## config.mk

```make
export PLATFORM = ihp-sg13g2
export DESIGN_NAME = ahb_regbank
export DESIGN_NICKNAME = d
export VERILOG_FILES = /design/src/rtl/ahb_regbank_pkg.sv /design/src/rtl/ahb_regbank_lanes.sv /design/src/rtl/ahb_regbank.sv
export SDC_FILE = /design/constraint.sdc
export NUM_CORES = 1
export LEC_CHECK = 0
export ABC_AREA = 0
export BUFFER_PORTS_ARGS = -buffer_cell sg13g2_buf_2
export CAP_MARGIN = 20
export CORE_ASPECT_RATIO = 1.25
export CORE_MARGIN = 24
export CORE_UTILIZATION = 54
export DETAILED_ROUTE_END_ITERATION = 10
export PLACE_DENSITY = 0.82
export SLEW_MARGIN = 20
export SYNTH_ARGS = -nofsm -noshare
export SYNTH_HDL_FRONTEND = slang
export SYNTH_SLANG_ARGS = --single-unit
```

## constraint.sdc

```tcl
create_clock -name HCLK -period 1.6 [get_ports HCLK]
set_input_delay 0.16 -clock HCLK [delete_from_list [all_inputs] [get_ports HCLK]]
set_output_delay 0.16 -clock HCLK [all_outputs]
set_load 0.005 [all_outputs]
```

## src/rtl/ahb_regbank_pkg.sv

```systemverilog
// rtl/ahb_regbank_pkg.sv - shared AHB-Lite encodings and FSM state type for ahb_regbank
package ahb_regbank_pkg;

  typedef enum logic [2:0] {
    ST_IDLE  = 3'd0,
    ST_READ  = 3'd1,
    ST_WRITE = 3'd2,
    ST_ERR1  = 3'd3,
    ST_ERR2  = 3'd4
  } state_t;

  localparam logic [1:0] HTRANS_IDLE   = 2'b00;
  localparam logic [1:0] HTRANS_BUSY   = 2'b01;
  localparam logic [1:0] HTRANS_NONSEQ = 2'b10;
  localparam logic [1:0] HTRANS_SEQ    = 2'b11;

  localparam logic [1:0] HRESP_OKAY  = 2'b00;
  localparam logic [1:0] HRESP_ERROR = 2'b01;

  localparam logic [2:0] HSIZE_BYTE = 3'b000;
  localparam logic [2:0] HSIZE_HALF = 3'b001;
  localparam logic [2:0] HSIZE_WORD = 3'b010;

endpackage

```

## src/rtl/ahb_regbank_lanes.sv

```systemverilog
// rtl/ahb_regbank_lanes.sv - byte-lane strobe and alignment/size error decode
module ahb_regbank_lanes
  import ahb_regbank_pkg::*;
(
  input  logic [2:0] hsize,
  input  logic [1:0] addr_lo,
  output logic [3:0] strb,
  output logic       align_err
);

  always_comb begin
    strb      = 4'b0000;
    align_err = 1'b0;
    case (hsize)
      HSIZE_BYTE: strb = 4'b0001 << addr_lo;
      HSIZE_HALF: begin
        strb      = addr_lo[1] ? 4'b1100 : 4'b0011;
        align_err = addr_lo[0];
      end
      HSIZE_WORD: begin
        strb      = 4'b1111;
        align_err = |addr_lo;
      end
      // Anything wider than a word cannot map onto a 32-bit register.
      default: align_err = 1'b1;
    endcase
  end

endmodule

```

## src/rtl/ahb_regbank.sv

```systemverilog
// rtl/ahb_regbank.sv - AHB-Lite slave register bank with byte/half/word writes
// Two-cycle ERROR response on illegal accesses only when AHB_REGBANK_ERR_EN is defined.
module ahb_regbank
  import ahb_regbank_pkg::*;
#(
  parameter int          NUM_REGS  = 8,
  parameter int          ADDR_W    = 12,
  parameter logic [31:0] RESET_VAL = 32'h0
) (
  input  logic                    HCLK,
  input  logic                    HRESETn,
  input  logic                    HSEL,
  input  logic                    HREADY,
  input  logic [1:0]              HTRANS,
  input  logic [2:0]              HSIZE,
  input  logic                    HWRITE,
  input  logic [31:0]             HADDR,
  input  logic [31:0]             HWDATA,
  output logic                    HREADYOUT,
  output logic [1:0]              HRESP,
  output logic [31:0]             HRDATA,
  output logic [32*NUM_REGS-1:0]  reg_q,
  output logic [NUM_REGS-1:0]     reg_wr
);

  localparam int IDX_W = ADDR_W - 2;

  logic              valid;
  logic              legal;
  logic [IDX_W-1:0]  addr_idx;
  logic [3:0]        strb;
  logic              align_err;
  logic              unused_haddr;

  state_t            state;
  logic [IDX_W-1:0]  idx_q;
  logic [3:0]        strb_q;
  logic [31:0]       regs [NUM_REGS];

  assign valid        = HSEL & HREADY & ((HTRANS == HTRANS_NONSEQ) | (HTRANS == HTRANS_SEQ));
  assign addr_idx     = HADDR[ADDR_W-1:2];
  assign legal        = ~align_err & (32'(addr_idx) < 32'(NUM_REGS));
  assign unused_haddr = &{1'b0, HADDR[31:ADDR_W]};

  ahb_regbank_lanes u_lanes (
    .hsize     (HSIZE),
    .addr_lo   (HADDR[1:0]),
    .strb      (strb),
    .align_err (align_err)
  );

`ifdef AHB_REGBANK_ERR_EN
  logic       hreadyout_q;
  logic [1:0] hresp_q;

  always_ff @(posedge HCLK or negedge HRESETn) begin
    if (!HRESETn) begin
      state       <= ST_IDLE;
      idx_q       <= '0;
      strb_q      <= '0;
      hreadyout_q <= 1'b1;
      hresp_q     <= HRESP_OKAY;
    end else if (state == ST_ERR1) begin
      // HREADY is low during ERR1, so no address phase can be taken here.
      state       <= ST_ERR2;
      hreadyout_q <= 1'b1;
      hresp_q     <= HRESP_ERROR;
    end else if (valid && legal) begin
      state       <= HWRITE ? ST_WRITE : ST_READ;
      idx_q       <= addr_idx;
      strb_q      <= strb;
      hreadyout_q <= 1'b1;
      hresp_q     <= HRESP_OKAY;
    end else if (valid) begin
      state       <= ST_ERR1;
      hreadyout_q <= 1'b0;
      hresp_q     <= HRESP_ERROR;
    end else begin
      state       <= ST_IDLE;
      hreadyout_q <= 1'b1;
      hresp_q     <= HRESP_OKAY;
    end
  end

  assign HREADYOUT = hreadyout_q;
  assign HRESP     = hresp_q;
`else
  // Illegal accesses fall back to IDLE: the data phase completes OKAY with no effect.
  always_ff @(posedge HCLK or negedge HRESETn) begin
    if (!HRESETn) begin
      state  <= ST_IDLE;
      idx_q  <= '0;
      strb_q <= '0;
    end else if (valid && legal) begin
      state  <= HWRITE ? ST_WRITE : ST_READ;
      idx_q  <= addr_idx;
      strb_q <= strb;
    end else begin
      state  <= ST_IDLE;
    end
  end

  assign HREADYOUT = 1'b1;
  assign HRESP     = HRESP_OKAY;
`endif

  always_ff @(posedge HCLK or negedge HRESETn) begin
    if (!HRESETn) begin
      for (int i = 0; i < NUM_REGS; i++) regs[i] <= RESET_VAL;
      reg_wr <= '0;
    end else begin
      reg_wr <= '0;
      if (state == ST_WRITE) begin
        for (int i = 0; i < NUM_REGS; i++) begin
          if (idx_q == IDX_W'(i)) begin
            reg_wr[i] <= 1'b1;
            for (int b = 0; b < 4; b++) begin
              if (strb_q[b]) regs[i][8*b +: 8] <= HWDATA[8*b +: 8];
            end
          end
        end
      end
    end
  end

  always_comb begin
    HRDATA = 32'h0;
    if (state == ST_READ) begin
      for (int i = 0; i < NUM_REGS; i++) begin
        if (idx_q == IDX_W'(i)) HRDATA = regs[i];
      end
    end
  end

  for (genvar g = 0; g < NUM_REGS; g++) begin : g_regq
    assign reg_q[32*g +: 32] = regs[g];
  end

endmodule

```

### Word-level counts from Yosys, hierarchy flattened

Index checks and enable logic that the tools add are counted.

* input port bits: 74
* output and inout port bits: 299
* flip-flop bits (word level): 281
* logic and storage cells: 115

* bitwise gates (word level): 5
* shifts and indexed selects: 1
* reductions and logical operators: 36
* order comparisons: 1
* multiplexer cells: 23
* equal/unequal tests: 13

Operators by type and width (count)
* $mux W32: 9
* $reduce_and A3 Y1: 32
* $eq A10 B3 Y1 const B: 4
* $eq A10 B2 Y1 const B: 2
* $pmux W4 S3: 1
* $eq A10 B1 Y1 const B: 1
* $logic_not A10 Y1: 1
* $lt A10 B4 Y1 const B: 1
* $mux W1: 8
* $mux W8: 1
* $eq A3 B1 Y1 const B: 2
* $eq A3 B2 Y1 const B: 2
* $eq A2 B2 Y1 const B: 2
* $mux W2: 2
* $mux W4: 1
* $shl A1 B2 Y4 const A: 1
* $and A1 B1 Y1: 3
* $logic_not A3 Y1: 1
* $pmux W1 S3: 1
* $reduce_or A2 Y1: 1
* $logic_and A1 B1 Y1: 1
* $not A1 Y1: 1
* $or A1 B1 Y1: 1

### Logic depth before layout (Yosys ltp)

Gate-level depths: netlist of the first run.

* word-level depth: 10
* gate-level depth with buffers: 9
* mapped depth without buffers: 5

### Cells and area by module

From an unflattened synthesis of the first run, not the netlist that was laid out.

* cell total of the unflattened synthesis: 1046
* area total of the unflattened synthesis: 24178.4 µm²

By module, submodules not included
* ahb_regbank: instances 1, area each 24044.2 µm², sequential area each 13716.9 µm², cells an instance 1030
* ahb_regbank_lanes: instances 1, area each 134.3 µm², sequential area each 0.0 µm², cells an instance 16

### Worst setup path after synthesis of the first run

OpenSTA, ideal clock, no wires.

* kind: flip-flop to output port
* from: reg idx_q[1]
* to: out HRDATA[13]
* arrival: 1.021 ns
* buffers on the path: 4
* data required time: 1.440 ns
* slack: 0.419 ns
* stages on the path, launching flop included: 10
* path through: dfrbpq_1 > buf_8 > nor2b_2 > buf_4 > and2_1 > buf_4 > buf_2 > a221oi_1 > a21o_1 > a21oi_1

* cells in the longest elaborated chain, start to end: 10
* elaborated cells between the ends (all ways): 17
* those cells by class: eq/ne: 7; mux: 9; reduce/logical: 1

Ends and longest elaborated chain
* start: declaration: line ahb_regbank.sv:36 `logic [IDX_W-1:0] idx_q;`
* start signal: assignment: line ahb_regbank.sv:96 `idx_q <= addr_idx;`
* $logic_not A10 Y1: line ahb_regbank.sv:130 `if (idx_q == IDX_W'(i)) HRDATA = regs[i];`
* $mux W32 (7 in a row): line ahb_regbank.sv:130
* $mux W32 (*): line ahb_regbank.sv:130
* $mux W32 (*): line ahb_regbank.sv:128 `if (state == ST_READ) begin`
* end: declaration: line ahb_regbank.sv:21 `output logic [31:0] HRDATA,`

Mark *: on every way between the ends. The rest lies on a longest branch, timed or not.

### Worst setup path in the final report of the first run

Same ends and word-level chain as after synthesis.

==> impl_metrics.yaml, run 1 <==
power:
  combPwrFrac: 0.018
  power.density_nw_per_um2: 526
  p_int_mw: 13.6
  design_power_total_mw: 15.9
  swShare: 0.143
  p_clk_frac: 0.384
  p_leak_nw: 1170
  vdd_drop_max_uv: 11200
  power_frac_seq: 0.597
  switchingPower_mw: 2.26
setup_path:
  arrival_ns: 1.45
  cp.buffers_inverters: 2
  cpPeakStageDelay_ns: 0.24
  endpoint_kind: "output port"
  cp.required_ns: 1.44
  start_kind: "flip-flop"
  cp_slowest_cell: "and2_2"
  crit_path_max_fanout: 8
  critical_path_class: "reg -> out"
  cp_top_family: "simple AND/OR/NAND/NOR gates"
  worstPathCellList: "nor2b_2, and2_2, buf_8, a221oi_1, a21o_1, a21oi_2, buf_2"
logic_synthesis:
  synthMuxAreaShare: 0.260
  synth_seq_area_share: 0.561
  avgSynthCellArea_um2: 24.6
  yosys.area_share.xor_xnor: 0
  synth_compound_gate_area_share: 0.0531
  yosys.area_share.simple: 0.0585
  syn_area_um2: 24400
  synth_comb_area_leader: "multiplexers"
  synthCells: 993
  ys_ff_latch: 280
  yosys.cell_types.count: 33
  synth.yosys.warnings: 1
flow_run:
  drv_cap: 0
sta:
  rsz0062_at_grt: "true"
  worstMarginPinSlew_ns: 0.311
  max_freq_mhz: 622
  post-route-min-period_ns: 1.61
  setup_violations: 1
  fin_ws_ns: -0.00894
  slew_violations: 0
  drv_fanout: 0
  hold_viol: 0
  period_share: 1.01
  fin_skew_ns: 0.00745
  finalSetupTns_ns: -0.00894
  relSlewSlack: 0.876
clocking:
  cts_root_buffer: "buf_8"
  cts_tree: "built"
  cts-htree-levels: 3
  clkTransAtPathRegs_ns: 0.02
  clkLatencyLatePin_ns: 0.30
  numCtsBuffers: 44
  clk_path_buf_depth: 3
  cts_sinks: 280
global_route:
  grt_pass1_vias: 9999
  grt_start_max_net_pins: 9
  gr-total-overflow: 0
  grt_pass1_wl_um: 88600
  grt_antenna_before_repair: 0
  grt_usage: 0.118
floorplanning:
  io_pins: 373
  coreArea_um2: 44500
  rows: 62
  initial_core_util: 0.548
  die_w_um: 238
  fp.dieArea_um2: 68100
  die_y_um: 286
  tap_cells: 0
place:
  port_buffers: 348
  dp_hpwl_um: 48600
  dpl-instance-area_um2: 27400
  place_congestion: 0.594
finish:
  postLayoutCellArea_um2: 30100
  n_fill_cell: 1856
  num_antenna_cells: 0
  regArea_um2: 13700
  multiInputGateArea_um2: 9170
  nets: 1529
  drive_gt1_frac: 0.396
  area_growth_pct: 23.4
detailed_routing:
  routed_via_density: 6.63
  drtAntennaViolNets: 0
  drt_wl_total_um: 63900
  vias: 9665
  firstDrtPassIters: 4
  first_iter_violations: 646
  wire_per_inst_um: 43.8
  route.detailed.drc: 0
run_status:
  violations: "setup timing"
  status: "finished, violations left"
min_path:
  hold_class: "in -> reg"
## worst paths after layout
path	slack, ns	cells past startpoint	from	endpoint
min in group asynchronous	0.23	2	HRESETn	reg_q[177]$_DFFE_PN0P_
hold reg to reg	0.29	1	idx_q[6]$_DFFE_PN0P_	idx_q[6]$_DFFE_PN0P_
max in group asynchronous	0.88	4	HRESETn	reg_q[120]$_DFFE_PN0P_
setup reg to reg	0.08	7	idx_q[5]$_DFFE_PN0P_	reg_q[61]$_DFFE_PN0P_
setup / recovery	-0.009	7	idx_q[1]$_DFFE_PN0P_	HRDATA[13]
hold / removal	0.07	2	HADDR[3]	idx_q[1]$_DFFE_PN0P_
## Yosys cell counts
cell type  instances  share of area
nor2_2            29          0.013
tiehi              1        0.00030
nand3b_1           1        0.00052
nor4_2             1        0.00089
nor2b_1           14         0.0052
mux4_1            26          0.041
and2_1             6         0.0022
nor2b_2            3         0.0016
a221oi_1          16         0.0095
nand2b_1           8         0.0030
and2_2             1        0.00045
a21o_1            14         0.0073
nand2_2           12         0.0053
tielo              1        0.00030
nand3_1           11         0.0041
a22oi_1           40          0.018
buf_8             27          0.026
mux2_1           295           0.22
inv_1             10         0.0022
nor2_1            22         0.0065
and3_1             2         0.0010
buf_2             17         0.0063
buf_1             18         0.0053
nor3_2             1        0.00067
nand4_1            2        0.00089
nor3_1            13         0.0048
nor4_1             1        0.00045
a21oi_1           34          0.013
or2_1              2        0.00074
o21ai_1           16         0.0059
dfrbpq_1         280           0.56
nand2_1           24         0.0071
buf_4             45          0.027
## registers in the layout, indices dropped and copies added (netlist names)
| register | flops |
|---|---|
| reg_wr | 8 |
| reg_q | 256 |
| idx_q | 10 |
| strb_q | 4 |
| state | 2 |
## power by group through the flow
| stage | logic, mW | registers (mW) | clock network (mW) |
|---|---|---|---|
| 2_1_floorplan | 0.119 | 9.56 | 0 |
| 3_3_place_gp | 0.262 | 9.55 | 0 |
| 4_1_cts | 0.277 | 9.48 | 6.09 |
| 6_report | 0.287 | 9.48 | 6.10 |
| 3_5_place_dp | 0.270 | 9.55 | 0 |
| 5_1_grt | 0.310 | 9.47 | 6.33 |
## cell usage in the layout, fill, tap and decap left out, types with 16 or more instances in the layout
cell type  count
buf_2        401
mux2_1       295
dfrbpq_1     274
buf_1         70
buf_16        41
a22oi_1       40
buf_8         33
nor2_2        30
mux4_1        26
buf_4         25
nand2_1       23
nor2_1        21
a21oi_1       21
a221oi_1      16
o21ai_1       16
## routing by layer
metal / up-vias / track usage / routed length, um
Metal1: 4748 / - / -
Metal2: 4631 / 0.300 / 33800
Metal3: 286 / 0.183 / 27800
Metal4: 0 / 0.00384 / 2280
Metal5: - / 0 / 0
## cells by family (layout without fill, tap and decap cells)
| logic type | after synthesis | count (layout) |
|---|---|---|
| multiplexers | 321 | 321 |
| buffers and inverters | 117 | 581 |
| flip-flops | 280 | 280 |
| other | 2 | 3 |
| AO/OA/AOI/OAI | 120 | 120 |
| AND/OR/NAND/NOR | 153 | 153 |
## timing repair
item                                    in CTS  in global routing
pin swaps                                    7                 38
gates resized for setup                     43                 64
endpoints found under the setup margin      49                 38
hold endpoints to repair                     2                  0
hold buffers                                 1                  0
setup buffers                               13                 13
## per-stage QoR
stage / util / worst slack, ns / hold WS, ns / cells
finish: 0.677 / -0.00894 / 0.0686 / 1458
global route: 0.677 / -0.123 / 0.0340 / 1458
CTS: 0.666 / -0.0396 / 0.0414 / 1445
detailed placement: 0.614 / -0.00355 / 0.278 / 1382
global placement: 0.614 / 0.0457 / 0.277 / 1382
floorplan: - / 0.419 / 0.213 / 994
## area by class of cell
| type | instances | share of cell area |
|---|---|---|
| flip-flops and latches | 280 | 0.456 |
| multi-input cells | 594 | 0.304 |
| tie cells | 3 | 0.000722 |
| clock buffers | 49 | 0.0672 |
| inverters | 10 | 0.00187 |
| repair buffers | 522 | 0.170 |
Note: power is estimated with default switching activity, not from simulation.
==> run 2: changes to the inputs <==
Settings changed: PLACE_DENSITY 0.82 to default, PLACE_DENSITY_LB_ADDON from default to 0.15.
==> run 2 against run 1 <==
The run still ends with setup timing unresolved. Clock power is essentially flat. Total power about the same. Largest cell class unchanged. Highest routed layer is now Metal5. Design area up 1.1%. Wire length fell by 2.1%. Sequential power hardly changed. Final cell count grew 1.4%. Non-clock buffer count is 20 higher.
==> impl_metrics.yaml, run 2 (synthesized netlist as in run 1, its figures left out) <==
power:
  p_clk_frac: 0.384
  vdd_drop_max_uv: 9950
  p_int_mw: 13.6
  power.density_nw_per_um2: 520
  p_leak_nw: 1140
  switchingPower_mw: 2.25
  design_power_total_mw: 15.9
  power_frac_seq: 0.598
  combPwrFrac: 0.018
  swShare: 0.142
sta:
  rsz0062_at_grt: "true"
  relSlewSlack: 0.877
  period_share: 1.01
  hold_viol: 0
  finalSetupTns_ns: -0.0266
  post-route-min-period_ns: 1.61
  fin_skew_ns: 0.0109
  drv_fanout: 0
  max_freq_mhz: 620
  setup_violations: 2
  worstMarginPinSlew_ns: 0.307
  slew_violations: 0
  fin_hold_ws_ns: 0.0654
  fin_ws_ns: -0.0134
setup_path:
  arrival_ns: 1.45
  cp_top_family: "simple AND/OR/NAND/NOR gates"
  cp_slowest_cell: "dfrbpq_2"
  crit_path_max_fanout: 8
  start_kind: "flip-flop"
  endpoint_kind: "output port"
  timing.rr.start: "idx_q[1]$_DFFE_PN0P_"
  cp.required_ns: 1.44
  crit_path_start: "idx_q[1]$_DFFE_PN0P_"
  worstPathCellList: "buf_1, nor3_2, and2_2, and2_2, a21oi_2, a21oi_2, buf_2"
  cpPeakStageDelay_ns: 0.23
  critical_path_class: "reg -> out"
  cp.buffers_inverters: 2
detailed_routing:
  drt_wl_total_um: 62500
  drtAntennaViolNets: 0
  vias: 9505
  first_iter_violations: 542
  route.detailed.drc: 0
  wire_per_inst_um: 42.3
  firstDrtPassIters: 5
  routed_via_density: 6.43
clocking:
  clkTransAtPathRegs_ns: 0.03
  cts_tree: "built"
  cts_sinks: 280
  cts_root_buffer: "buf_8"
  clk_path_buf_depth: 3
  clkLatencyLatePin_ns: 0.31
  cts-htree-levels: 3
  numCtsBuffers: 44
global_route:
  grt_antenna_before_repair: 0
  grt_pass1_vias: 10000
  grt_usage: 0.116
  grt_start_max_net_pins: 9
  gr-total-overflow: 0
  grt_pass1_wl_um: 87000
place:
  port_buffers: 348
  dp_cells: 1379
  place_congestion: 0.594
  dpl-instance-area_um2: 27300
  dp_hpwl_um: 48000
  dpl_worst_slack_ns: -0.0743
floorplanning:
  fp.dieArea_um2: 68100
  io_pins: 373
  rows: 62
  initial_core_util: 0.548
  coreArea_um2: 44500
  tap_cells: 0
  die_w_um: 238
  die_y_um: 286
finish:
  num_antenna_cells: 0
  area_growth_pct: 24.7
  multiInputGateArea_um2: 9240
  nets: 1549
  largest_reg_flops: 256
  mostFrequentLayoutCells: "buf_2 (397), mux2_1 (295), dfrbpq_1 (273)"
  final_common_cell: "buf_2"
  layoutNonFillerInstCount: 1478
  regArea_um2: 13700
  postLayoutCellArea_um2: 30500
  drive_gt1_frac: 0.397
  final_util: 0.684
  n_fill_cell: 1915
run_status:
  violations: "setup timing"
  status: "finished, violations left"
min_path:
  hold_class: "in -> reg"
  min_from: "HADDR[3]"
flow_run:
  drv_cap: 0
==> run 2: worst paths after layout <==
kind | cells past startpoint | slack (ns) | to
max | 7 | -0.01 | HRDATA[7]
min | 2 | 0.07 | idx_q[1]$_DFFE_PN0P_
max reg2reg | 8 | 0.04 | reg_q[190]$_DFFE_PN0P_
min reg2reg | 1 | 0.29 | idx_q[5]$_DFFE_PN0P_
max in group asynchronous | 4 | 0.80 | reg_q[179]$_DFFE_PN0P_
min in group asynchronous | 2 | 0.25 | reg_q[148]$_DFFE_PN0P_
==> run 2: layer usage <==
layer / share of wire / global-route usage / up-vias / wire (um)
Metal4: 0.032 / 0.00416 / 3 / 2000
Metal2: 0.50 / 0.271 / 4499 / 31200
Metal5: 0.00021 / 0 / - / 13
Metal3: 0.47 / 0.197 / 221 / 29400
Metal1: - / - / 4782 / -
==> run 2: worst register-to-register path: stages (launching register included) <==
cell,delay [ns]
dfrbpq_2,0.23
buf_1,0.11
nor3_2,0.15
and2_2,0.21
buf_1,0.11
nand2_2,0.13
nor2_2,0.08
buf_2,0.22
mux2_1,0.21
==> run 2: repair_timing <==
| item | in CTS | in global routing |
|---|---|---|
| hold buffers | 1 | 0 |
| pin swaps | 10 | 48 |
| endpoints found under the setup margin | 119 | 67 |
| hold endpoints to repair | 2 | 0 |
| setup buffers | 20 | 32 |
| gates resized for setup | 58 | 68 |
==> run 2: power groups by stage <==
| stage | logic [mW] | registers (mW) | clock network (mW) |
|---|---|---|---|
| 2_1_floorplan | 0.119 | 9.56 | 0 |
| 3_3_place_gp | 0.268 | 9.55 | 0 |
| 3_5_place_dp | 0.273 | 9.55 | 0 |
| 4_1_cts | 0.281 | 9.48 | 6.08 |
| 5_1_grt | 0.315 | 9.47 | 6.34 |
| 6_report | 0.290 | 9.48 | 6.09 |
==> run 2: layout make-up <==
class / count / area share
multi-input cells: 594 / 0.303
clock buffers: 49 / 0.0665
inverters: 10 / 0.00185
tie cells: 3 / 0.000714
repair buffers: 542 / 0.177
flip-flops and latches: 280 / 0.450
==> run 3: changes to the inputs <==
Clock period 1.6 ns to 1.59 ns, I/O delays scaled along.
==> run 3 against run 2 <==
The run still ends with setup timing unresolved. Register-to-register slack improved by 0.02 ns. Total power increased by 0.58%. Sequential share of layout area increased by 0.075 points. Wire length shrank 0.35%. Critical path type unchanged. Largest cell class unchanged.
==> impl_metrics.yaml, run 3 (synthesized netlist as in run 1, its figures left out) <==
finish:
  mostFrequentLayoutCells: "buf_2 (395), mux2_1 (295), dfrbpq_1 (273)"
  layoutNonFillerInstCount: 1478
  nets: 1549
  area_growth_pct: 24.5
  drive_gt1_frac: 0.397
  n_fill_cell: 1956
  final_common_cell: "buf_2"
  largest_reg_flops: 256
  regArea_um2: 13700
  multiInputGateArea_um2: 9220
  postLayoutCellArea_um2: 30400
  num_antenna_cells: 0
run_status:
  violations: "setup timing"
  status: "finished, violations left"
clocking:
  cts_tree: "built"
  cts-htree-levels: 3
  numCtsBuffers: 44
  clkLatencyLatePin_ns: 0.31
  clkTransAtPathRegs_ns: 0.03
  cts_root_buffer: "buf_8"
  clk_path_buf_depth: 3
  cts_sinks: 280
sta:
  period_share: 1.01
  rsz0062_at_grt: "true"
  fin_skew_ns: 0.0126
  max_freq_mhz: 622
  drv_fanout: 0
  setup_violations: 2
  hold_viol: 0
  post-route-min-period_ns: 1.61
  fin_ws_ns: -0.0185
  relSlewSlack: 0.890
  slew_violations: 0
  worstMarginPinSlew_ns: 0.277
floorplanning:
  die_y_um: 286
  tap_cells: 0
  rows: 62
  coreArea_um2: 44500
  die_w_um: 238
  initial_core_util: 0.548
  io_pins: 373
  fp.dieArea_um2: 68100
place:
  dpl-instance-area_um2: 27300
  dp_cells: 1381
  dp_hpwl_um: 48200
  port_buffers: 348
  place_congestion: 0.598
setup_path:
  arrival_ns: 1.45
  start_kind: "flip-flop"
  endpoint_kind: "output port"
  crit_path_max_fanout: 4
  cp.required_ns: 1.43
  critical_path_class: "reg -> out"
detailed_routing:
  drt_wl_total_um: 62300
  drtAntennaViolNets: 0
  firstDrtPassIters: 4
  vias: 9609
  wire_per_inst_um: 42.2
  route.detailed.drc: 0
  routed_via_density: 6.50
  first_iter_violations: 579
global_route:
  grt_start_max_net_pins: 9
  gr-total-overflow: 0
  grt_antenna_before_repair: 0
  grt_pass1_wl_um: 86600
  grt_usage: 0.115
  grt_pass1_vias: 9985
flow_run:
  drv_cap: 0
min_path:
  hold_class: "in -> reg"
power:
  power.density_nw_per_um2: 524
  design_power_total_mw: 15.9
  p_leak_nw: 1130
  vdd_drop_max_uv: 8760
==> run 3: repair_timing <==
| action | 4_1_cts | 5_1_grt |
|---|---|---|
| endpoints found under the setup margin | 51 | 228 |
| setup buffers | 22 | 27 |
| pin swaps | 20 | 38 |
| hold endpoints to repair | 2 | 0 |
| hold buffers | 1 | 0 |
| resized for setup | 56 | 71 |
| gates cloned | 0 | 0 |
==> run 3: critical path: stages, from the launching register on <==
cell	delay (ns)
dfrbpq_2	0.19
nor2_2	0.11
buf_2	0.11
nand3_1	0.10
buf_2	0.13
buf_8	0.08
o21ai_1	0.10
a22oi_1	0.09
o21ai_1	0.12
buf_2	0.11
==> run 3: final cells by class <==
cell class	instances	share of cell area
sequential	280	0.451
multi-input combinational	594	0.303
clock buffer	49	0.0666
inverter	10	0.00185
timing repair buffer	542	0.177
tie	3	0.000716
==> run 3: power by group <==
part	internal, mW	total (mW)	switching, mW
clock	4.05	6.12	2.07
sequential	9.54	9.54	0.00154
combinational	0.0956	0.288	0.192
total	13.7	15.9	2.26
==> run 3: worst paths after layout <==
path,end,slack [ns],depth (start not counted),start
worst min-delay path,idx_q[1]$_DFFE_PN0P_,0.06,2,HADDR[3]
worst min register to register,idx_q[4]$_DFFE_PN0P_,0.29,1,idx_q[4]$_DFFE_PN0P_
min in group asynchronous,reg_q[11]$_DFFE_PN0P_,0.22,2,HRESETn
max in group asynchronous,reg_q[115]$_DFFE_PN0P_,0.87,4,HRESETn
worst max register to register,reg_q[181]$_DFFE_PN0P_,0.06,9,idx_q[5]$_DFFE_PN0P_
worst max-delay path,HRDATA[27],-0.02,9,idx_q[9]$_DFFE_PN0P_
==> run 3: per-stage QoR <==
step / setup TNS [ns] / util / hold WS [ns] / setup WS, ns
final: -0.0219 / 0.683 / 0.0594 / -0.0185
after global routing: -2.12 / 0.683 / 0.0280 / -0.130
after CTS: -0.0844 / 0.667 / 0.0375 / -0.0216
after detailed placement: -0.0448 / 0.612 / 0.280 / -0.0112
after global placement: -0.0336 / 0.612 / 0.276 / -0.00943
after floorplan: 0 / - / 0.212 / 0.410
==> run 3: metal layers <==
| layer | global-route usage | vias up | wire [um] | part of all wire |
|---|---|---|---|---|
| Metal1 | - | 4787 | - | - |
| Metal2 | 0.274 | 4612 | 31300 | 0.50 |
| Metal3 | 0.192 | 210 | 29200 | 0.47 |
| Metal4 | 0.00513 | 0 | 1790 | 0.029 |
| Metal5 | 0 | - | 0 | 0 |
